<file path="src/rtl/credit_arb_pkg.sv">
// Shared types and helpers for the credit bidding arbiter.
package credit_arb_pkg;

  typedef enum logic {
    IDLE  = 1'b0,
    GRANT = 1'b1
  } state_t;

  // Rotating first-set scan over the low n bits of vec, starting at index start.
  // Returns {found, index}.
  function automatic logic [4:0] rot_first(input logic [15:0] vec,
                                           input int unsigned start,
                                           input int unsigned n);
    logic [4:0]  res;
    int unsigned idx;
    res = '0;
    for (int unsigned k = 0; k < 16; k++) begin
      idx = (start + k) % n;
      if (k < n && !res[4] && vec[idx[3:0]]) res = {1'b1, idx[3:0]};
    end
    return res;
  endfunction

endpackage

</file>
<file path="src/rtl/credit_bank.sv">
// Per-requester credit balance: deduct with floor 0, then saturating refill.
module credit_bank #(
  parameter int unsigned BID_W      = 4,
  parameter int unsigned BAL_W      = 10,
  parameter int unsigned INIT_BAL   = 64,
  parameter int unsigned REFILL_AMT = 1
) (
  input  logic             clk,
  input  logic             rst,
  input  logic             deduct_en,
  input  logic [BID_W-1:0] deduct_amt,
  input  logic             refill_tick,
  output logic [BAL_W-1:0] balance
);

  localparam int unsigned SUM_W = BAL_W + 1;
  localparam logic [SUM_W-1:0] BAL_MAX = SUM_W'((2 ** BAL_W) - 1);

  logic [BAL_W-1:0] amt;
  logic [BAL_W-1:0] after_ded;
  logic [BAL_W-1:0] bal_d;
  logic [SUM_W-1:0] sum;

  always_comb begin
    amt       = BAL_W'(deduct_amt);
    after_ded = balance;
    if (deduct_en) after_ded = (amt >= balance) ? '0 : balance - amt;
    sum   = {1'b0, after_ded} + SUM_W'(REFILL_AMT);
    bal_d = after_ded;
    if (refill_tick) bal_d = (sum > BAL_MAX) ? BAL_MAX[BAL_W-1:0] : sum[BAL_W-1:0];
  end

  always_ff @(posedge clk) begin
    if (rst) balance <= BAL_W'(INIT_BAL);
    else     balance <= bal_d;
  end

endmodule

</file>
<file path="src/rtl/credit_bid_arbiter.sv">
// N-requester credit bidding arbiter with starvation override, round-robin
// tie-break and a registered one-hot grant held until done.
module credit_bid_arbiter
  import credit_arb_pkg::*;
#(
  parameter int unsigned N             = 4,
  parameter int unsigned BID_W         = 4,
  parameter int unsigned BAL_W         = 10,
  parameter int unsigned INIT_BAL      = 64,
  parameter int unsigned REFILL_AMT    = 1,
  parameter int unsigned REFILL_PERIOD = 16,
  parameter int unsigned STARVE_TH     = 32,
  parameter int unsigned CNT_W         = 6
) (
  input  logic                   clk,
  input  logic                   rst,
  input  logic [N*BID_W-1:0]     bid,
  input  logic                   done,
  output logic [N-1:0]           grant,
  output logic [$clog2(N)-1:0]   grant_idx,
  output logic [N*BAL_W-1:0]     balance
);

  localparam int unsigned IDX_W = $clog2(N);
  localparam int unsigned RP_W  = $clog2(REFILL_PERIOD + 1);

  state_t             state_q, state_d;
  logic [N-1:0]       grant_d;
  logic [IDX_W-1:0]   grant_idx_d;
  logic [IDX_W-1:0]   rr_q, rr_d;
  logic [N-1:0]       deduct_en;

  logic [BID_W-1:0]   bid_a  [N];
  logic [BAL_W-1:0]   bal_a  [N];
  logic [CNT_W-1:0]   wait_q [N];

  logic [RP_W-1:0]    refill_cnt;
  logic               refill_tick;

  logic [N-1:0]       bid_v, starved, eligible, top_mask;
  logic [BID_W-1:0]   max_bid;
  int unsigned        start;
  logic [4:0]         pick;
  logic               win_found;
  logic [IDX_W-1:0]   win_idx;

  for (genvar gi = 0; gi < N; gi++) begin : g_req
    assign bid_a[gi] = bid[gi*BID_W +: BID_W];
    assign balance[gi*BAL_W +: BAL_W] = bal_a[gi];

    credit_bank #(
      .BID_W     (BID_W),
      .BAL_W     (BAL_W),
      .INIT_BAL  (INIT_BAL),
      .REFILL_AMT(REFILL_AMT)
    ) u_bank (
      .clk        (clk),
      .rst        (rst),
      .deduct_en  (deduct_en[gi]),
      .deduct_amt (bid_a[gi]),
      .refill_tick(refill_tick),
      .balance    (bal_a[gi])
    );
  end

  // Winner selection: starved, then sole bidder, then highest eligible bid.
  always_comb begin
    bid_v    = '0;
    starved  = '0;
    eligible = '0;
    top_mask = '0;
    max_bid  = '0;
    for (int unsigned i = 0; i < N; i++) begin
      bid_v[i]    = (bid_a[i] != '0);
      starved[i]  = bid_v[i] && (32'(wait_q[i]) >= STARVE_TH);
      eligible[i] = bid_v[i] && (32'(bal_a[i]) >= 32'(bid_a[i]));
      if (eligible[i] && bid_a[i] > max_bid) max_bid = bid_a[i];
    end
    for (int unsigned i = 0; i < N; i++) begin
      top_mask[i] = eligible[i] && (bid_a[i] == max_bid);
    end
    start = (32'(rr_q) + 32'd1) % N;
    if (|starved)                    pick = rot_first(16'(starved), start, N);
    else if ($countones(bid_v) == 1) pick = rot_first(16'(bid_v), start, N);
    else if (|eligible)              pick = rot_first(16'(top_mask), start, N);
    else                             pick = '0;
    win_found = pick[4];
    win_idx   = IDX_W'(pick[3:0]);
  end

  // Next-state and registered-output decode.
  always_comb begin
    state_d     = state_q;
    grant_d     = grant;
    grant_idx_d = grant_idx;
    rr_d        = rr_q;
    deduct_en   = '0;
    case (state_q)
      IDLE: begin
        grant_d = '0;
        if (win_found) begin
          state_d     = GRANT;
          grant_d     = N'(1) << win_idx;
          grant_idx_d = win_idx;
          rr_d        = win_idx;
          deduct_en   = N'(1) << win_idx;
        end
      end
      GRANT: begin
        if (done) begin
          state_d = IDLE;
          grant_d = '0;
        end
      end
      default: state_d = IDLE;
    endcase
  end

  always_ff @(posedge clk) begin
    if (rst) begin
      state_q   <= IDLE;
      grant     <= '0;
      grant_idx <= '0;
      rr_q      <= IDX_W'(N - 1);
    end else begin
      state_q   <= state_d;
      grant     <= grant_d;
      grant_idx <= grant_idx_d;
      rr_q      <= rr_d;
    end
  end

  // Wait counters: count while bidding and not holding the grant.
  always_ff @(posedge clk) begin
    for (int unsigned i = 0; i < N; i++) begin
      if (rst || !bid_v[i] || grant[i]) wait_q[i] <= '0;
      else if (wait_q[i] != '1)         wait_q[i] <= wait_q[i] + CNT_W'(1);
    end
  end

  assign refill_tick = (refill_cnt == RP_W'(REFILL_PERIOD - 1));

  always_ff @(posedge clk) begin
    if (rst || refill_tick) refill_cnt <= '0;
    else                    refill_cnt <= refill_cnt + RP_W'(1);
  end

endmodule

</file>
<file path="config.mk">
export PLATFORM = ihp-sg13g2
export DESIGN_NAME = credit_bid_arbiter
export DESIGN_NICKNAME = d
export VERILOG_FILES = /design/src/rtl/credit_arb_pkg.sv /design/src/rtl/credit_bank.sv /design/src/rtl/credit_bid_arbiter.sv
export SDC_FILE = /design/constraint.sdc
export NUM_CORES = 1
export LEC_CHECK = 0
export BUFFER_PORTS_ARGS = -buffer_cell sg13g2_buf_2
export CAP_MARGIN = 25
export CORE_UTILIZATION = 40
export CTS_BUF_LIST = sg13g2_buf_4
export CTS_CLUSTER_SIZE = 4
export DETAILED_ROUTE_END_ITERATION = 16
export PLACE_DENSITY = 0.69
export SYNTH_ARGS = -nofsm -noshare
export SYNTH_HDL_FRONTEND = slang
export SYNTH_SLANG_ARGS = --single-unit
</file>
<file path="constraint.sdc">
create_clock -name clk -period 4.5 [get_ports clk]
set_clock_uncertainty 0.1 [all_clocks]
set_input_delay 0.225 -clock clk [delete_from_list [all_inputs] [get_ports clk]]
set_output_delay 0.225 -clock clk [all_outputs]
set_load 0.02 [all_outputs]
</file>
<file path="ihp-sg13g2_excerpts/config.mk">
# Excerpt of ihp-sg13g2/config.mk
# The design's config.mk overrides what is set with ?=.
export DONT_USE_CELLS += \
sg13g2_lgcp_1 \
sg13g2_sighold \
sg13g2_slgcp_1 \
sg13g2_dfrbp_2
export CORE_MARGIN ?= 17.5
export PLACE_DENSITY ?= 0.65
export MIN_ROUTING_LAYER    ?= Metal2
export MAX_ROUTING_LAYER    ?= Metal5
</file>
<file path="ihp-sg13g2_excerpts/tech.lef">
# Excerpt of ihp-sg13g2/lef/sg13g2_tech.lef
LAYER Metal1
  TYPE ROUTING ;
  DIRECTION HORIZONTAL ;
  PITCH 0.42 ;
  WIDTH 0.16 ;
END Metal1
LAYER Metal2
  TYPE ROUTING ;
  DIRECTION VERTICAL ;
  PITCH 0.48 ;
  WIDTH 0.20 ;
END Metal2
LAYER Metal3
  TYPE ROUTING ;
  DIRECTION HORIZONTAL ;
  PITCH 0.42 ;
  WIDTH 0.20 ;
END Metal3
LAYER Metal4
  TYPE ROUTING ;
  DIRECTION VERTICAL ;
  PITCH 0.48 ;
  WIDTH 0.20 ;
END Metal4
LAYER Metal5
  TYPE ROUTING ;
  DIRECTION HORIZONTAL ;
  PITCH 0.42 ;
  WIDTH 0.20 ;
END Metal5
# Excerpt of ihp-sg13g2/lef/sg13g2_stdcell.lef
SITE CoreSite
  CLASS CORE ;
  SIZE 0.48 BY 3.78 ;
END CoreSite
</file>
<file path="ihp-sg13g2_excerpts/setRC.tcl">
# Excerpt of ihp-sg13g2/setRC.tcl
# Resistance in kohm and capacitance in pF, per um of wire. Final timing uses extracted values instead.
set_layer_rc -layer Metal2 -resistance 2.53519E-03 -capacitance 1.69121E-04
set_layer_rc -layer Metal3 -resistance 1.54329E-03 -capacitance 1.82832E-04
set_layer_rc -layer Metal4 -resistance 6.31424E-04 -capacitance 1.66454E-04
set_layer_rc -layer Metal5 -resistance 6.84051E-04 -capacitance 8.57431E-05
set_wire_rc -signal -resistance 2.07259E-03 -capacitance 1.73072E-04
set_wire_rc -clock -resistance 2.48603E-03 -capacitance 1.44812E-04
</file>
<file path="ihp-sg13g2_excerpts/cells.lib">
/* Parts of the Liberty data used for synthesis and timing (excerpt, values as in the source).
   Cells: for some kinds of gate, the type with the most instances after synthesis of the first run.
   Some cells of the worst setup path after synthesis of the first run are included. Delay tables
   are given for some arcs of that path, cut to the rows and columns near its slews and loads. Of an
   arc's conditions, only those that set its delay on the path are kept. The other tables are
   samples, cut to their first index points. Other cells, attributes and tables are omitted. */
/* ihp-sg13g2/lib/sg13g2_stdcell_typ_1p20V_25C.lib */
library (sg13g2_stdcell_typ_1p20V_25C) {
  delay_model : table_lookup;
  capacitive_load_unit (1,pf);
  leakage_power_unit : "1pW";
  time_unit : "1ns";
  voltage_unit : "1V";
  nom_temperature : 25;
  nom_voltage : 1.2;
  operating_conditions (sg13g2_stdcell_typ_1p20V_25C) {
    process : 1;
    temperature : 25;
    voltage : 1.2;
  }
  power_lut_template (POWER_7x7ds1) {
    variable_1 : input_transition_time;
    variable_2 : total_output_net_capacitance;
  }
  lu_table_template (TIMING_DELAY_7x7ds1) {
    variable_1 : input_net_transition;
    variable_2 : total_output_net_capacitance;
  }
  cell (sg13g2_a21oi_1) {
    area : 9.072;
    cell_leakage_power : 114.477;
    pin (Y) {
      direction : "output";
      function : "!((A1*A2)+B1)";
      timing () {
        related_pin : "A2";
        timing_sense : negative_unate;
        timing_type : combinational;
        cell_fall (TIMING_DELAY_7x7ds1) {
          index_1 ("0.174, 0.3294");
          index_2 ("0.001, 0.0234");
          values ( \
            "0.0914559, 0.207923", \
            "0.117786, 0.261257" \
          );
        }
      }
      internal_power () {
        related_pin : "B1";
        rise_power (POWER_7x7ds1) {
          index_1 ("0.0186, 0.0966");
          index_2 ("0.001, 0.0234, 0.039");
          values ( \
            "0.00220478, 0.00264468, 0.0026041", \
            "0.00214634, 0.00240001, 0.00244723" \
          );
        }
      }
    }
    pin (A1) {
      direction : "input";
      capacitance : 0.00301392;
    }
    pin (A2) {
      direction : "input";
      capacitance : 0.00304949;
    }
    pin (B1) {
      direction : "input";
      capacitance : 0.00287829;
    }
  }
  cell (sg13g2_and4_1) {
    area : 14.5152;
    pin (X) {
      direction : "output";
      function : "(A*B*C*D)";
      timing () {
        related_pin : "B";
        timing_sense : positive_unate;
        timing_type : combinational;
        cell_rise (TIMING_DELAY_7x7ds1) {
          index_1 ("0.0186, 0.0966, 0.174");
          index_2 ("0.001, 0.0234, 0.039");
          values ( \
            "0.127583, 0.210797, 0.255763", \
            "0.157046, 0.240545, 0.285983", \
            "0.18056, 0.26552, 0.311143" \
          );
        }
      }
    }
    pin (A) {
      direction : "input";
      capacitance : 0.00236977;
    }
    pin (B) {
      direction : "input";
      capacitance : 0.00249579;
    }
    pin (C) {
      direction : "input";
      capacitance : 0.00249119;
    }
    pin (D) {
      direction : "input";
      capacitance : 0.00249915;
    }
  }
  cell (sg13g2_mux2_2) {
    area : 19.9584;
    pin (X) {
      direction : "output";
      function : "(!S*A0)+(S*A1)";
      timing () {
        related_pin : "S";
        timing_sense : negative_unate;
        timing_type : combinational;
        when : "(A0 * !A1)";
        cell_fall (TIMING_DELAY_7x7ds1) {
          index_1 ("0.0186, 0.0966");
          index_2 ("0.001, 0.0468");
          values ( \
            "0.15996, 0.238554", \
            "0.193317, 0.272163" \
          );
        }
      }
    }
    pin (A0) {
      direction : "input";
      capacitance : 0.00277208;
    }
    pin (A1) {
      direction : "input";
      capacitance : 0.00287527;
    }
    pin (S) {
      direction : "input";
      capacitance : 0.00504218;
    }
  }
  cell (sg13g2_nand2_1) {
    area : 7.2576;
    pin (Y) {
      direction : "output";
      function : "!(A*B)";
      timing () {
        related_pin : "B";
        timing_sense : negative_unate;
        timing_type : combinational;
        cell_fall (TIMING_DELAY_7x7ds1) {
          index_1 ("0.0966, 0.174, 0.3294");
          index_2 ("0.001, 0.0234, 0.039");
          values ( \
            "0.0596944, 0.16506, 0.229528", \
            "0.0739712, 0.196359, 0.264002", \
            "0.0923331, 0.247586, 0.323694" \
          );
        }
      }
    }
    pin (A) {
      direction : "input";
      capacitance : 0.00288593;
    }
    pin (B) {
      direction : "input";
      capacitance : 0.00297812;
    }
  }
  cell (sg13g2_nor2_1) {
    area : 7.2576;
    cell_leakage_power : 82.9235;
    pin (Y) {
      direction : "output";
      function : "!(A+B)";
    }
    pin (A) {
      direction : "input";
      capacitance : 0.00304068;
    }
    pin (B) {
      direction : "input";
      capacitance : 0.00291906;
    }
  }
  cell (sg13g2_nor2b_2) {
    area : 12.7008;
    pin (Y) {
      direction : "output";
      function : "!(A+!B_N)";
      timing () {
        related_pin : "B_N";
        timing_sense : positive_unate;
        timing_type : combinational;
        cell_rise (TIMING_DELAY_7x7ds1) {
          index_1 ("0.0186, 0.0966");
          index_2 ("0.001, 0.0468");
          values ( \
            "0.0785573, 0.213982", \
            "0.116584, 0.252127" \
          );
        }
      }
    }
    pin (A) {
      direction : "input";
      capacitance : 0.00567165;
    }
    pin (B_N) {
      direction : "input";
      capacitance : 0.00268047;
    }
  }
  cell (sg13g2_o21ai_1) {
    area : 9.072;
    cell_leakage_power : 126.64;
    pin (Y) {
      direction : "output";
      function : "!((A1+A2)*B1)";
      timing () {
        related_pin : "A2";
        timing_sense : negative_unate;
        timing_type : combinational;
        cell_fall (TIMING_DELAY_7x7ds1) {
          index_1 ("0.0966, 0.174");
          index_2 ("0.001, 0.0234, 0.039");
          values ( \
            "0.0625656, 0.168741, 0.233757", \
            "0.0752713, 0.197652, 0.26575" \
          );
        }
      }
    }
    pin (A1) {
      direction : "input";
      capacitance : 0.00337155;
    }
    pin (A2) {
      direction : "input";
      capacitance : 0.0033406;
    }
    pin (B1) {
      direction : "input";
      capacitance : 0.00320963;
    }
  }
  cell (sg13g2_or3_1) {
    area : 12.7008;
    pin (X) {
      direction : "output";
      function : "(A+B+C)";
      timing () {
        related_pin : "A";
        timing_sense : positive_unate;
        timing_type : combinational;
        cell_fall (TIMING_DELAY_7x7ds1) {
          index_1 ("0.0186, 0.0966, 0.174");
          index_2 ("0.001, 0.0234, 0.039");
          values ( \
            "0.132965, 0.207909, 0.245782", \
            "0.159973, 0.235072, 0.273302", \
            "0.178827, 0.255109, 0.293378" \
          );
        }
      }
    }
    pin (A) {
      direction : "input";
      capacitance : 0.00259423;
    }
    pin (B) {
      direction : "input";
      capacitance : 0.00252763;
    }
    pin (C) {
      direction : "input";
      capacitance : 0.00240308;
    }
  }
}
</file>
Word level (Yosys, flattened, before mapping)
Memory sizes are Yosys's and may differ from the RTL's.
Index checks and enable logic that the tools add are counted.
{"block": "totals", "output_inout_bits": 46, "mem_bits_rw": 24, "elab_cells": 233, "mem_count": 1, "inputBits": 19, "regBits": 54}
{"name": "wait_q", "words": 4, "width": 6, "read_ports": 4, "rd_clocked_by_memory_dff": 0, "write_ports": 4, "line": "credit_bid_arbiter.sv:35", "source": "logic [CNT_W-1:0] wait_q [N];"}
{"block": "classes", "eq_ne": 11, "muxes": 108, "add_sub_neg": 20, "n_reduce_logical": 54, "bitwise_logic": 5, "order_cmp": 24, "shift": 1}
{"operator": "5-bit 2-to-1 mux", "n": 33}
{"operator": "10-bit 2-to-1 mux", "n": 16}
{"operator": "10-bit by 1-bit adder with 11-bit output, second input constant", "n": 4}
{"operator": "11-bit by 10-bit > comparator with 1-bit output, second input constant", "n": 4}
{"operator": "10-bit by 4-bit greater-or-equal comparator with 1-bit output", "n": 4}
{"operator": "4-bit by 10-bit greater-or-equal comparator with 1-bit output", "n": 4}
{"operator": "10-bit by 4-bit subtractor with 10-bit output", "n": 4}
{"operator": "1-bit 2-to-1 mux", "n": 34}
{"operator": "4-bit 2-to-1 mux", "n": 7}
{"operator": "1-bit logical AND", "n": 25}
{"operator": "6-bit by 1-bit adder with 6-bit output, second input constant", "n": 4}
{"operator": "1-bit binary-select mux with 2-bit select", "n": 12}
{"operator": "6-bit greater-or-equal comparator, second input constant", "n": 4}
{"operator": "6-bit 2-to-1 mux", "n": 4}
{"operator": "6-bit != test, second input constant", "n": 4}
{"operator": "2-bit by 5-bit < comparator with 1-bit output, second input constant", "n": 4}
{"operator": "4-bit == test", "n": 4}
{"operator": "4-bit nonzero test", "n": 4}
{"operator": "1-bit zero test", "n": 13}
{"operator": "4-bit > comparator", "n": 3}
{"operator": "1-bit logical OR", "n": 9}
{"operator": "4-bit case mux with 2 select lines", "n": 1}
{"operator": "4-bit OR reduction", "n": 2}
{"operator": "5-bit by 1-bit adder with 5-bit output, second input constant", "n": 1}
{"operator": "other kinds (13)", "n": 19}

Depth between registers and ports, before layout
Gate-level depths: netlist of the first run.
{"block": "logic_depth", "depth_word": 47, "depth_mapped": 32, "mapped_depth_nobuf": 22}

Hierarchy
Synthesis of the first run repeated with hierarchy kept, for this count alone.
{"block": "unflattened", "cells_unflattened": 1142, "area_unflattened_um2": 14312.7}
{"mod": "credit_bank", "seq_area_each_um2": 489.9, "instances": 4, "area_per_inst_um2": 1921.3, "cells_each": 155}
{"mod": "credit_bid_arbiter", "seq_area_each_um2": 1861.6, "instances": 1, "area_per_inst_um2": 6627.5, "cells_each": 522}

Worst setup path before layout of the first run
OpenSTA, ideal clock, no wires.
{"block": "synth_path", "kind": "input -> register", "from": "input bid[0]", "to": "register g_req[0].u_bank.balance[7]", "setup_time_ns": 0.138, "path_buffers": 7, "t_required_ns": 4.262, "path_stages": 29, "path_slack_ns": 0.223, "arrival_ns": 4.039, "cell_sequence": "buf_16 -> nor2b_2 -> o21ai_1 -> a21o_2 -> a221oi_1 -> buf_2 -> nor2_1 -> a221oi_1 -> buf_4 -> mux2_2 -> a221oi_1 -> a221oi_1 -> a221oi_1 -> buf_4 -> mux2_2 -> xnor2_1 -> nor4_1 -> a21oi_1 -> or3_1 -> buf_2 -> a221oi_1 -> buf_2 -> nand3b_1 -> mux2_1 -> and4_1 -> buf_1 -> nand2_1 -> a21o_1 -> a221oi_1"}
{"block": "synth_between", "elab_chain_len": 47, "elab_cells_between_ends": 115, "classes_between": "add/sub: 4; order compare: 7; eq/ne: 5; shift: 1; mux: 67; reduce/logical: 31"}
{"item": "start: declaration", "line": "credit_bid_arbiter.sv:17", "source": "input logic [N*BID_W-1:0] bid,"}
{"item": "10-bit by 4-bit greater-or-equal comparator with 1-bit output / 4-bit nonzero test (equally long branches)", "line": "credit_bid_arbiter.sv:76, credit_bid_arbiter.sv:74"}
{"item": "1-bit logical AND", "line": "credit_bid_arbiter.sv:76", "source": "eligible[i] = bid_v[i] && (32'(bal_a[i]) >= 32'(bid_a[i]));"}
{"item": "1-bit logical AND", "line": "credit_bid_arbiter.sv:77", "source": "if (eligible[i] && bid_a[i] > max_bid) max_bid = bid_a[i];"}
{"item": "4-bit 2-to-1 mux", "line": "credit_bid_arbiter.sv:77"}
{"item": "4-bit > comparator", "line": "credit_bid_arbiter.sv:77"}
{"item": "1-bit logical AND", "line": "credit_bid_arbiter.sv:77"}
{"item": "4-bit 2-to-1 mux", "line": "credit_bid_arbiter.sv:77"}
{"item": "4-bit > comparator", "line": "credit_bid_arbiter.sv:77"}
{"item": "[31 not listed]"}
{"item": "1-bit by 2-bit left shift with 4-bit output", "line": "credit_bid_arbiter.sv:106", "source": "deduct_en = N'(1) << win_idx;"}
{"item": "4-bit 2-to-1 mux", "line": "credit_bid_arbiter.sv:101", "source": "if (win_found) begin"}
{"item": "4-bit 2-to-1 mux", "line": "credit_bid_arbiter.sv:98", "source": "case (state_q)"}
{"item": "10-bit 2-to-1 mux *", "line": "credit_bank.sv:27", "source": "if (deduct_en) after_ded = (amt >= balance) ? '0 : balance - amt;"}
{"item": "10-bit by 1-bit adder with 11-bit output", "line": "credit_bank.sv:28", "source": "sum = {1'b0, after_ded} + SUM_W'(REFILL_AMT);"}
{"item": "11-bit by 10-bit > comparator with 1-bit output", "line": "credit_bank.sv:30", "source": "if (refill_tick) bal_d = (sum > BAL_MAX) ? BAL_MAX[BAL_W-1:0] : sum[BAL_W-1:0];"}
{"item": "10-bit 2-to-1 mux", "line": "credit_bank.sv:30"}
{"item": "10-bit 2-to-1 mux *", "line": "credit_bank.sv:30"}
{"item": "end signal: assignment", "line": "credit_bank.sv:34", "source": "if (rst) balance <= BAL_W'(INIT_BAL);"}
{"item": "end signal: assignment", "line": "credit_bank.sv:35", "source": "else balance <= bal_d;"}
{"item": "end: declaration", "line": "credit_bank.sv:13", "source": "output logic [BAL_W-1:0] balance"}
Every way passes the cells marked *; elsewhere a longest branch is shown, timed or not. The select of a mux whose other input is x is not followed.
A chain may end at the register's enable or synchronous reset.

Worst setup path after layout of the first run
{"block": "layout_path", "from": "register g_req[0].u_bank.balance[6]", "to": "register g_req[1].u_bank.balance[7]"}
{"block": "layout_between", "elab_chain_len": 47, "elab_cells_between_ends": 60, "classes_between": "add/sub: 1; order compare: 5; eq/ne: 4; shift: 1; mux: 33; reduce/logical: 16"}
{"item": "10-bit by 4-bit greater-or-equal comparator with 1-bit output *", "line": "credit_bid_arbiter.sv:76"}
{"item": "1-bit logical AND *", "line": "credit_bid_arbiter.sv:76"}
{"item": "1-bit logical AND", "line": "credit_bid_arbiter.sv:77"}
{"item": "4-bit 2-to-1 mux", "line": "credit_bid_arbiter.sv:77"}
{"item": "4-bit > comparator", "line": "credit_bid_arbiter.sv:77"}
{"item": "1-bit logical AND", "line": "credit_bid_arbiter.sv:77"}
{"item": "4-bit 2-to-1 mux", "line": "credit_bid_arbiter.sv:77"}
{"item": "4-bit > comparator", "line": "credit_bid_arbiter.sv:77"}
{"item": "[31 not listed]"}
{"item": "1-bit by 2-bit left shift with 4-bit output", "line": "credit_bid_arbiter.sv:106"}
{"item": "4-bit 2-to-1 mux *", "line": "credit_bid_arbiter.sv:101"}
{"item": "4-bit 2-to-1 mux *", "line": "credit_bid_arbiter.sv:98"}
{"item": "10-bit 2-to-1 mux *", "line": "credit_bank.sv:27"}
{"item": "10-bit by 1-bit adder with 11-bit output", "line": "credit_bank.sv:28"}
{"item": "11-bit by 10-bit > comparator with 1-bit output", "line": "credit_bank.sv:30"}
{"item": "10-bit 2-to-1 mux", "line": "credit_bank.sv:30"}
{"item": "10-bit 2-to-1 mux *", "line": "credit_bank.sv:30"}
{"item": "end signal: assignment", "line": "credit_bank.sv:34"}
{"item": "end signal: assignment", "line": "credit_bank.sv:35"}
{"item": "end: declaration", "line": "credit_bank.sv:13"}
Marks and branches as above.

Use of the excerpt's cells after synthesis of the first run
{"cell": "a21oi_1", "n": 102, "total_area_um2": 925.3}
{"cell": "nor2_1", "n": 101, "total_area_um2": 733.0}
{"cell": "o21ai_1", "n": 99, "total_area_um2": 898.1}
{"cell": "nand2_1", "n": 95, "total_area_um2": 689.5}
{"cell": "or3_1", "n": 17, "total_area_um2": 215.9}
{"cell": "and4_1", "n": 6, "total_area_um2": 87.1}
{"cell": "mux2_2", "n": 4, "total_area_um2": 79.8}
{"cell": "nor2b_2", "n": 2, "total_area_um2": 25.4}
{"cell": "other types (34)", "n": 642, "total_area_um2": 9813.6}
{"cell": "all cells", "n": 1068, "total_area_um2": 13467.8}

Slew, load and delay along the worst setup path after synthesis of the first run
OpenSTA, ideal clock, no wires.
{"block": "synth_launch", "kind": "input -> register", "input_arrival_ns": 0.2250}
{"cell": "buf_16", "arc": "A to X", "edge_in_out": "rise to rise", "input_transition_ns": 0.0000, "fanout": 10, "output_load_pF": 0.0314, "cell_delay_ns": 0.0530, "t_out_ns": 0.2780}
{"cell": "nor2b_2", "arc": "B_N to Y", "edge_in_out": "rise to rise", "input_transition_ns": 0.0210, "fanout": 6, "output_load_pF": 0.0210, "cell_delay_ns": 0.1388, "t_out_ns": 0.4168}
{"cell": "o21ai_1", "arc": "A2 to Y", "edge_in_out": "rise to fall", "input_transition_ns": 0.1159, "fanout": 4, "output_load_pF": 0.0114, "cell_delay_ns": 0.1170, "t_out_ns": 0.5338}
{"cell": "a21o_2", "arc": "A1 to X", "edge_in_out": "fall to fall", "input_transition_ns": 0.0868, "fanout": 4, "output_load_pF": 0.0140, "cell_delay_ns": 0.1648, "t_out_ns": 0.6986}
{"cell": "a221oi_1", "arc": "B1 to Y", "edge_in_out": "fall to rise", "input_transition_ns": 0.0471, "fanout": 1, "output_load_pF": 0.0027, "cell_delay_ns": 0.1202, "t_out_ns": 0.8188}
{"cell": "buf_2", "arc": "A to X", "edge_in_out": "rise to rise", "input_transition_ns": 0.1041, "fanout": 5, "output_load_pF": 0.0141, "cell_delay_ns": 0.1162, "t_out_ns": 0.9350}
{"cell": "nor2_1", "arc": "B to Y", "edge_in_out": "rise to fall", "input_transition_ns": 0.0435, "fanout": 1, "output_load_pF": 0.0029, "cell_delay_ns": 0.0339, "t_out_ns": 0.9689}
{"cell": "a221oi_1", "arc": "B1 to Y", "edge_in_out": "fall to rise", "input_transition_ns": 0.0330, "fanout": 1, "output_load_pF": 0.0039, "cell_delay_ns": 0.1261, "t_out_ns": 1.0949}
{"cell": "buf_4", "arc": "A to X", "edge_in_out": "rise to rise", "input_transition_ns": 0.1181, "fanout": 6, "output_load_pF": 0.0306, "cell_delay_ns": 0.1455, "t_out_ns": 1.2404}
{"cell": "mux2_2", "arc": "S to X", "edge_in_out": "rise to fall", "input_transition_ns": 0.0508, "fanout": 2, "output_load_pF": 0.0057, "cell_delay_ns": 0.1818, "t_out_ns": 1.4222}
{"cell": "a221oi_1", "arc": "B1 to Y", "edge_in_out": "fall to rise", "input_transition_ns": 0.0409, "fanout": 2, "output_load_pF": 0.0060, "cell_delay_ns": 0.1485, "t_out_ns": 1.5707}
{"cell": "a221oi_1", "arc": "A2 to Y", "edge_in_out": "rise to fall", "input_transition_ns": 0.1448, "fanout": 1, "output_load_pF": 0.0030, "cell_delay_ns": 0.1128, "t_out_ns": 1.6835}
{"cell": "[5 not listed]"}
{"cell": "a21oi_1", "arc": "A2 to Y", "edge_in_out": "rise to fall", "input_transition_ns": 0.1749, "fanout": 1, "output_load_pF": 0.0026, "cell_delay_ns": 0.0998, "t_out_ns": 2.5926}
{"cell": "or3_1", "arc": "A to X", "edge_in_out": "fall to fall", "input_transition_ns": 0.0545, "fanout": 1, "output_load_pF": 0.0026, "cell_delay_ns": 0.1507, "t_out_ns": 2.7433}
{"cell": "buf_2", "arc": "A to X", "edge_in_out": "fall to fall", "input_transition_ns": 0.0331, "fanout": 5, "output_load_pF": 0.0145, "cell_delay_ns": 0.0860, "t_out_ns": 2.8293}
{"cell": "a221oi_1", "arc": "A2 to Y", "edge_in_out": "fall to rise", "input_transition_ns": 0.0357, "fanout": 1, "output_load_pF": 0.0027, "cell_delay_ns": 0.1401, "t_out_ns": 2.9694}
{"cell": "buf_2", "arc": "A to X", "edge_in_out": "rise to rise", "input_transition_ns": 0.1056, "fanout": 8, "output_load_pF": 0.0223, "cell_delay_ns": 0.1295, "t_out_ns": 3.0989}
{"cell": "nand3b_1", "arc": "C to Y", "edge_in_out": "rise to fall", "input_transition_ns": 0.0588, "fanout": 3, "output_load_pF": 0.0107, "cell_delay_ns": 0.1333, "t_out_ns": 3.2322}
{"cell": "mux2_1", "arc": "S to X", "edge_in_out": "fall to rise", "input_transition_ns": 0.1208, "fanout": 4, "output_load_pF": 0.0115, "cell_delay_ns": 0.1879, "t_out_ns": 3.4201}
{"cell": "and4_1", "arc": "B to X", "edge_in_out": "rise to rise", "input_transition_ns": 0.0673, "fanout": 2, "output_load_pF": 0.0049, "cell_delay_ns": 0.1603, "t_out_ns": 3.5804}
{"cell": "buf_1", "arc": "A to X", "edge_in_out": "rise to rise", "input_transition_ns": 0.0472, "fanout": 10, "output_load_pF": 0.0319, "cell_delay_ns": 0.1516, "t_out_ns": 3.7321}
{"cell": "nand2_1", "arc": "B to Y", "edge_in_out": "rise to fall", "input_transition_ns": 0.1382, "fanout": 1, "output_load_pF": 0.0028, "cell_delay_ns": 0.0764, "t_out_ns": 3.8084}
{"cell": "a21o_1", "arc": "A2 to X", "edge_in_out": "fall to fall", "input_transition_ns": 0.0453, "fanout": 1, "output_load_pF": 0.0030, "cell_delay_ns": 0.1170, "t_out_ns": 3.9254}
{"cell": "a221oi_1", "arc": "A1 to Y", "edge_in_out": "fall to rise", "input_transition_ns": 0.0277, "fanout": 1, "output_load_pF": 0.0014, "cell_delay_ns": 0.1138, "t_out_ns": 4.0392}
{"block": "synth_path_end", "arrival_ns": 4.0392, "t_required_ns": 4.2618, "path_slack_ns": 0.2226}

==> impl_metrics.ini, run 1 <==
[clocking]
cts_made_buffers = 17
clockBufferDepth = 2
clk_pin_slew_ns = 0.05
tritoncts = done
insertion_delay_ns = 0.30
clkSinkCount = 78
cts-root-buf = buf_4
cts_max_level = 4

[status]
violations = max-fanout violations
status = finished, violations left

[synthesis]
synth_top_area_cell = dfrbpq_1
seq_area_frac_synth_pct = 28.37
synthesis.area_sq_mm = 0.01347
yosysWarnings = 1
yosysMostFrequentCell = a21oi_1
synthDistinctLibCells = 42
synth.top_cell.area_share_pct = 28.37
ys.flop_type = dfrbpq_1
ys_top_cells_by_count = 102 x a21oi_1, 101 x nor2_1, 99 x o21ai_1, 95 x nand2_1, 78 x dfrbpq_1
ys_ff_latch = 78
avgSynthCellArea_sq_um = 12.61
synthCells = 1068
synth_area_leaders = dfrbpq_1 28%, a21oi_1 6.9%, o21ai_1 6.7%

[sta]
worstMarginPinSlew_ns = 0.3865
slew_headroom_pct = 84.59
drv_fanout = 1
setup_viol = 0
finalHoldViolations = 0
fmax_mhz = 223.5
fin_crit_sh_pct = 99.41
final-max-slew-violation-count = 0
layout_min_cycle_time_ns = 4.473
whs_ns = 0.1223
rsz0062_at_grt = yes

[critical_path]
cp.required_ns = 4.57
critPathSlowestCell = nor4_2
crit_path_start_kind = flop
path_buf_inv = 6
path_delay_family = compound AO/OA/AOI/OAI gates
cp_common_cell = a221oi_1
end_kind = flop
max_stage_delay_ns = 0.23
path_class = reg -> reg
crit_fanout = 7
arrival_ns = 4.54

[power]
irDropWorstVdd_mv = 6.695
p_leak_nw = 1152
power_mw = 3.910
powerDensity_mw_per_mm2 = 252.3

[route]
postRouteWirelength_um = 31150
vias = 8232
drt_iter0_drc = 456
firstDrtPassIters = 5
drc = 0
post_drt_wl_per_cell_um = 23.81
avgViaCountPerCell = 6.294
postRouteAntennaNets = 0

[grt]
grt_max_degree = 17
busiest_layer = Metal2
metal4_usage_pct = 0.1940
grt_pass1_wl_um = 47640
grtUsagemetal2_pct = 20.07
grt_overflow = 0
globalRouteTotalUtil_pct = 8.332
use_metal3_pct = 13.73
grt_antenna_before_repair = 0
grt_pass1_vias = 7806

[layout]
nFillCells = 2110
drive_gt1_share_pct = 12.46
synthToLayoutAreaGrowth_pct = 15.09
diodes = 0
nNetsFinal = 1327

[place]
portBuffers = 64
gp_congestion = 0.4910
place_hpwl_um = 23940

[flow_run]
cap_violations = 0

[die]
initial_utilization_pct = 40.59
die_x_um = 218.5
io_pins = 65
n_tap_cell = 0
rows = 48
die_h_um = 218.5
core-area_sq_mm = 0.03318
dieArea_sq_mm = 0.04774

[hold_path]
worst_hold_path_type = in -> reg
## cell usage in the layout, fill, tap and decap left out, types with 5 or more instances in the layout
cell type	n
a21o_1	24
a21oi_1	89
a21oi_2	16
a221oi_1	24
a22oi_1	14
and2_1	37
and3_1	15
buf_1	147
buf_2	82
buf_4	21
dfrbpq_1	76
inv_1	51
mux2_1	18
nand2_1	92
nand2b_1	30
nand3_1	47
nand3b_1	11
nand4_1	28
nor2_1	100
nor2b_1	19
nor3_1	36
nor3_2	7
nor4_1	12
nor4_2	5
o21ai_1	99
or2_1	19
or3_1	17
or4_1	10
tiehi	78
xnor2_1	37
xor2_1	10
## report_power, final
| group | internal (mW) | switching (mW) |
|---|---|---|
| Combinational | 0.995 | 1.33 |
| Sequential | 1.16 | 0.114 |
| Clock | 0.139 | 0.168 |
## cell type report
class	instances	area [sq um]	share of cell area (%)
multi-input combinational	842	8569	55.29
sequential	78	3825	24.68
timing repair buffer	238	1980	12.77
tie	78	566.1	3.652
inverter	53	303.0	1.955
clock buffer	17	246.8	1.592
clock inverter	2	10.89	0.07023
## stage by stage
step / utilization [%] / setup TNS [ns] / instances / worst slack [ns] / cell area (sq um)
after detailed placement: 43.50 / -3.427 / 1216 / -0.2307 / 14440
final: 46.71 / 0 / 1308 / 0.02662 / 15500
after global placement: 43.50 / -0.4839 / 1216 / -0.09470 / 14440
after floorplan: - / 0 / 1145 / 0.2226 / 14030
after global routing: 46.71 / -5.724 / 1308 / -0.2226 / 15500
after CTS: 44.56 / 0 / 1244 / 0.01390 / 14790
## kinds of logic after synthesis
group	Yosys count	synth area share [%]
other	1	0.05389
and+or+nand+nor	503	34.22
DFF	78	28.37
buffers and inverters	147	9.040
muxes	22	3.018
xor gates and xnor gates	47	5.066
AOI/OAI and AO/OA	270	20.23
## layer usage
layer,vias up,routed length (um)
Metal2,3779,15800
Metal4,2,1560
Metal5,-,22
Metal1,4173,-
Metal3,278,13770
## sequential cells by signal, summed over array words and instances (netlist names)
| register | flops |
|---|---|
| g_req.u_bank.balance | 40 |
| rr_q | 2 |
| state_q | 1 |
| grant_idx | 2 |
| grant | 4 |
| wait_q | 24 |
| refill_cnt | 5 |
## final timing paths
check,start,endpoint,slack [ns],cells past startpoint
setup / recovery,g_req[0].u_bank.balance[6],g_req[1].u_bank.balance[7],0.03,28
hold / removal,done,state_q,0.12,4
hold reg to reg,refill_cnt[4],refill_cnt[4],0.19,1
setup reg to reg,g_req[0].u_bank.balance[6],g_req[1].u_bank.balance[7],0.03,28
## worst min-delay path: cells and delay by family
| family | cells | cell delay, ns |
|---|---|---|
| simple gates | 1 | 0.10 |
| compound gates | 1 | 0.06 |
| buf+inv | 2 | 0.11 |
## repair_timing
| action | CTS | global route |
|---|---|---|
| pin swaps | 7 | 67 |
| resized for setup | 2 | 50 |
| hold endpoints to repair | 1 | 0 |
| hold buffers | 1 | 0 |
| setup buffers | 8 | 65 |
| setup endpoints to repair | 32 | 40 |
Note: power is estimated with default switching activity, not from simulation.
==> inputs of run 2 (changes only) <==
Settings changed: PLACE_DENSITY 0.69 to unset, PLACE_DENSITY_LB_ADDON set to 0.2.
==> run 2 against run 1 <==
Compared with the run above:
- the run still ends with max-fanout violations unresolved
- worst hold slack gained 0.043 ns
- clock power is essentially flat
- register-to-register slack gained 0.05 ns
- count of clock-buffer cells in the layout is the same
- largest cell class unchanged
- largest power group unchanged
==> impl_metrics.ini, run 2 (synthesis results as in run 1) <==
[clocking]
cts_made_buffers = 17
cts-root-buf = buf_4
tritoncts = done
clk_pin_slew_ns = 0.05
clockBufferDepth = 2
clkSinkCount = 78
cts_max_level = 4
insertion_delay_ns = 0.32

[layout]
nFillCells = 2121
seq_area_sq_mm = 0.003825
multi_input_area_sq_mm = 0.008638
regMostFlops = g_req.u_bank.balance
diodes = 0
largest_reg_flops = 40
synthToLayoutAreaGrowth_pct = 16.22
layout_commonest_cell = buf_1
top_regs = g_req.u_bank.balance (40), wait_q (24), refill_cnt (5)
drive_gt1_share_pct = 14.26
nNetsFinal = 1330
layout_common_cells = 141 x buf_1, 99 x o21ai_1, 97 x nor2_1

[place]
portBuffers = 64
place_hpwl_um = 24800
pre_cts_ws_ns = -0.1525
gp_congestion = 0.4945

[die]
io_pins = 65
dieArea_sq_mm = 0.04774
core-area_sq_mm = 0.03318
rows = 48
initial_utilization_pct = 40.59
die_h_um = 218.5
n_tap_cell = 0
die_x_um = 218.5

[sta]
fin_crit_sh_pct = 98.28
fmax_mhz = 226.1
drv_fanout = 1
worst_slack_ns = 0.07739
setup_viol = 0
final-max-slew-violation-count = 0
worstMarginPinSlew_ns = 0.4813
layout_min_cycle_time_ns = 4.423
slew_headroom_pct = 80.81
rsz0062_at_grt = yes
finalHoldViolations = 0

[status]
status = finished, violations left
violations = max-fanout violations

[grt]
grt_overflow = 0
grt_max_degree = 17
globalRouteTotalUtil_pct = 8.582
grt_pass1_vias = 7651
grt_pass1_wl_um = 48230
grt_antenna_before_repair = 0

[hold_path]
worst_hold_path_type = in -> reg

[power]
p_comb_share_pct = 59.7
irDropWorstVdd_mv = 18.28
pwr-share-seq_pct = 32.5
sw_frac_of_total_pct = 41.10
powerDensity_mw_per_mm2 = 254.0
p_leak_nw = 1144
internal_power_mw = 2.341
clkPwrFrac_pct = 7.8
power_mw = 3.976
p_switching_mw = 1.634

[critical_path]
critPathSlowestCell = a221oi_1
crit_fanout = 7
cp_common_cell = buf_1
arrival_ns = 4.50
path_class = reg -> reg
cp.required_ns = 4.58
max_stage_delay_ns = 0.23
crit_path_start_kind = flop
end_kind = flop

[route]
drc = 0
drt_iter0_drc = 479
vias = 8051
postRouteWirelength_um = 32030
firstDrtPassIters = 5
postRouteAntennaNets = 0
avgViaCountPerCell = 6.141
post_drt_wl_per_cell_um = 24.43

[flow_run]
cap_violations = 0
[run 2: changes by cell type in the layout (fill, tap and decap cells not counted), moves of 3 or more]
| cell | before | now |
|---|---|---|
| buf_8 | 4 | 8 |
| nor3_2 | 7 | 11 |
| nor2_1 | 100 | 97 |
| buf_2 | 82 | 90 |
| nor3_1 | 36 | 32 |
| buf_4 | 21 | 18 |
| nand2_2 | 4 | 8 |
| buf_1 | 147 | 141 |
| nand2_1 | 92 | 88 |
| nor2_2 | 3 | 6 |
[run 2: routing by layer]
| layer | global-route usage [%] | routed length, um |
|---|---|---|
| Metal5 | 0 | 14 |
| Metal4 | 0 | 1168 |
| Metal3 | 14.59 | 14760 |
| Metal2 | 20.28 | 16090 |
[run 2: worst max-delay path, delay by kind of cell, from the launching register on]
family          cells  cell delay, ns
compound gates     11            1.57
buf+inv             9            0.94
simple gates        6            0.73
mux                 3            0.50
xor+xnor            2            0.23
flops               1            0.20
[run 2: cell type report]
class | instances | area share, %
Clock buffer | 17 | 1.576
Clock inverter | 2 | 0.06955
Inverter | 53 | 1.959
Multi-Input combinational cell | 842 | 55.19
Sequential cell | 78 | 24.43
Tie cell | 78 | 3.617
Timing Repair Buffer | 241 | 13.16
[run 2: repair_timing]
item | 4_1_cts | 5_1_grt
hold endpoints to repair | 0 | 1
hold buffers | 0 | 1
setup buffers | 5 | 59
gates cloned | 0 | 0
endpoints found under the setup margin | 31 | 40
resized for setup | 5 | 73
pin swaps | 5 | 65
[run 2: path summary, 6_finish.rpt]
check,startpoint,end,slack [ns],cells after the start
hold reg to reg,refill_cnt[4],refill_cnt[4],0.20,1
setup reg to reg,g_req[0].u_bank.balance[7],g_req[2].u_bank.balance[7],0.08,31
setup / recovery,g_req[0].u_bank.balance[7],g_req[2].u_bank.balance[7],0.08,31
hold / removal,done,state_q,0.17,4
[run 2: through the flow]
stage                     setup TNS, ns  area (sq um)  hold WS (ns)  utilization (%)  std cells
final                                 0         15650        0.1653            47.17       1311
after global routing             -3.707         15650        0.1323            47.17       1311
after floorplan                       0         14030        0.1690                -       1145
after detailed placement         -3.161         14530        0.1859            43.79       1228
after CTS                             0         14850       0.02222            44.74       1252
after global placement                0         14530        0.1784            43.79       1228
[run 2: power groups by stage]
stage                     clock, mW  sequential [mW]  combinational [mW]
after floorplan                   0             1.31                1.53
after global placement            0             1.30                2.05
after detailed placement          0             1.30                2.05
after CTS                     0.325             1.29                2.09
after global routing          0.358             1.31                2.58
final                         0.310             1.29                2.38
==> inputs of run 3 (changes only) <==
Clock period 4.5 ns to 4.48 ns, I/O delays scaled along.
==> run 3 against run 2 <==
Compared with the run above:
- sequential share of layout area fell by 0.25 points
- non-clock buffer count rose by 28
- via count rose by 3.3%
- global-route usage barely moved
- sequential cell count did not move
- the flow finishes with violations (max-fanout violations, negative setup slack)
- highest routed layer is now Metal4
- largest power group unchanged
- first-iteration DRC count fell by 21%
- maximum frequency fell by 1.4%
- die area did not move
- clock power barely moved
- cell area rose by 1.2%
- combinational power rose by 2%
==> impl_metrics.ini, run 3 (synthesis results as in run 1) <==
[critical_path]
end_kind = flop
cp_common_cell = a221oi_1
max_stage_delay_ns = 0.26
rr_worst_depth = 30
r2r-end = g_req[0].u_bank.balance[7]
arrival_ns = 4.55
crit_fanout = 8
cp.required_ns = 4.54
critPathSlowestCell = and4_2
path_delay_family = simple AND/OR/NAND/NOR gates
crit_cells = 30
path_class = reg -> reg
path_buf_inv = 8
r2r-start = g_req[1].u_bank.balance[4]
r2r_slack_ns = -0.005
crit_path_start_kind = flop

[layout]
regMostFlops = g_req.u_bank.balance
nNetsFinal = 1358
synthToLayoutAreaGrowth_pct = 17.66
drive_gt1_share_pct = 14.04
layout_commonest_cell = buf_1
diodes = 0
seq_area_sq_mm = 0.003832
nFillCells = 2110
multi_input_area_sq_mm = 0.008647
layout_common_cells = 174 x buf_1, 99 x o21ai_1, 97 x nor2_1
largest_reg_flops = 40
top_regs = g_req.u_bank.balance (40), wait_q (24), refill_cnt (5)
final_core_util_pct = 47.76

[hold_path]
hold_depth = 3
hold_start = rst
min_to = rr_q[0]
worst_hold_path_type = in -> reg

[clocking]
clockBufferDepth = 2
clkSinkCount = 78
hold_buffers = 0
cts_made_buffers = 17
clk_pin_slew_ns = 0.05
insertion_delay_ns = 0.31
tritoncts = done
cts_max_level = 4
cts-root-buf = buf_4

[route]
postRouteWirelength_um = 32680
drc = 0
post_drt_wl_per_cell_um = 24.41
vias = 8314
firstDrtPassIters = 4
postRouteAntennaNets = 0
drt_iter0_drc = 380
avgViaCountPerCell = 6.209

[grt]
grt_overflow = 0
grt_antenna_before_repair = 0
grt_max_degree = 17
grt_pass1_wl_um = 48590
globalRouteTotalUtil_pct = 8.576
grt_pass1_vias = 7860

[die]
die_x_um = 218.5
rows = 48
io_pins = 65
dieArea_sq_mm = 0.04774
core-area_sq_mm = 0.03318
n_tap_cell = 0
initial_utilization_pct = 40.59
die_h_um = 218.5

[sta]
rsz0062_at_grt = yes
worst_slack_ns = -0.005052
layout_min_cycle_time_ns = 4.485
drv_fanout = 1
fin_crit_sh_pct = 100.1
finalHoldViolations = 0
setup_viol = 1
worstMarginPinSlew_ns = 0.4944
final-max-slew-violation-count = 0
fmax_mhz = 223.0
slew_headroom_pct = 80.28
whs_ns = 0.03812

[place]
place_hpwl_um = 24620
portBuffers = 64
gp_congestion = 0.5012
pre_cts_ws_ns = -0.1214

[status]
violations = max-fanout violations, negative setup slack
status = finished, violations left

[power]
power_mw = 4.025
p_leak_nw = 1131
irDropWorstVdd_mv = 5.238
powerDensity_mw_per_mm2 = 254.0

[flow_run]
cap_violations = 0
## run 3: worst register-to-register path, delay by kind of cell, from the launching register on
| family | cells | stage delay [ns] |
|---|---|---|
| multiplexers | 1 | 0.21 |
| AND/OR/NAND/NOR | 10 | 1.52 |
| AO/OA/AOI/OAI | 11 | 1.39 |
| buffers and inverters | 8 | 0.90 |
| flip-flops | 1 | 0.25 |
## run 3: worst max path at each step
stage | end | start
2_1_floorplan | g_req[0].u_bank.balance[7] | bid[0]
3_3_place_gp | g_req[2].u_bank.balance[5] | bid[0]
3_5_place_dp | g_req[1].u_bank.balance[7] | bid[0]
4_1_cts | g_req[1].u_bank.balance[7] | g_req[0].u_bank.balance[4]
5_1_grt | g_req[0].u_bank.balance[1] | g_req[1].u_bank.balance[4]
6_report | g_req[0].u_bank.balance[7] | g_req[1].u_bank.balance[4]
## run 3: repair_timing
action / 4_1_cts / 5_1_grt
pin swaps: 3 / 68
setup endpoints to repair: 23 / 40
resized for setup: 4 / 73
setup buffers: 2 / 93
## run 3: cell type report
type                            instances  share of cell area [%]
Timing Repair Buffer                  269                   14.12
Multi-Input combinational cell        842                   54.57
Clock buffer                           17                   1.557
Sequential cell                        78                   24.18
Clock inverter                          2                 0.06870
Tie cell                               78                   3.572
Inverter                               53                   1.935
## run 3: power breakdown
part / switching (mW) / total, mW / internal, mW
Combinational: 1.37 / 2.42 / 1.05
Sequential: 0.122 / 1.29 / 1.17
Clock: 0.172 / 0.313 / 0.140
Total: 1.66 / 4.02 / 2.36
## run 3: layer usage
| layer | routed length (um) | vias to the layer above | global-route usage, % |
|---|---|---|---|
| Metal3 | 14910 | 239 | 14.62 |
| Metal2 | 16270 | 3826 | 20.22 |
| Metal4 | 1499 | 0 | 0 |
| Metal5 | 0 | - | 0 |
| Metal1 | - | 4249 | - |
## run 3: metrics by stage
stage | TNS [ns] | area (sq um) | instances
6_report | -0.005052 | 15850 | 1339
5_1_grt | -5.326 | 15850 | 1339
4_1_cts | 0 | 14820 | 1248
3_5_place_dp | -2.110 | 14530 | 1227
3_3_place_gp | -0.002891 | 14530 | 1227
2_1_floorplan | 0 | 14030 | 1145
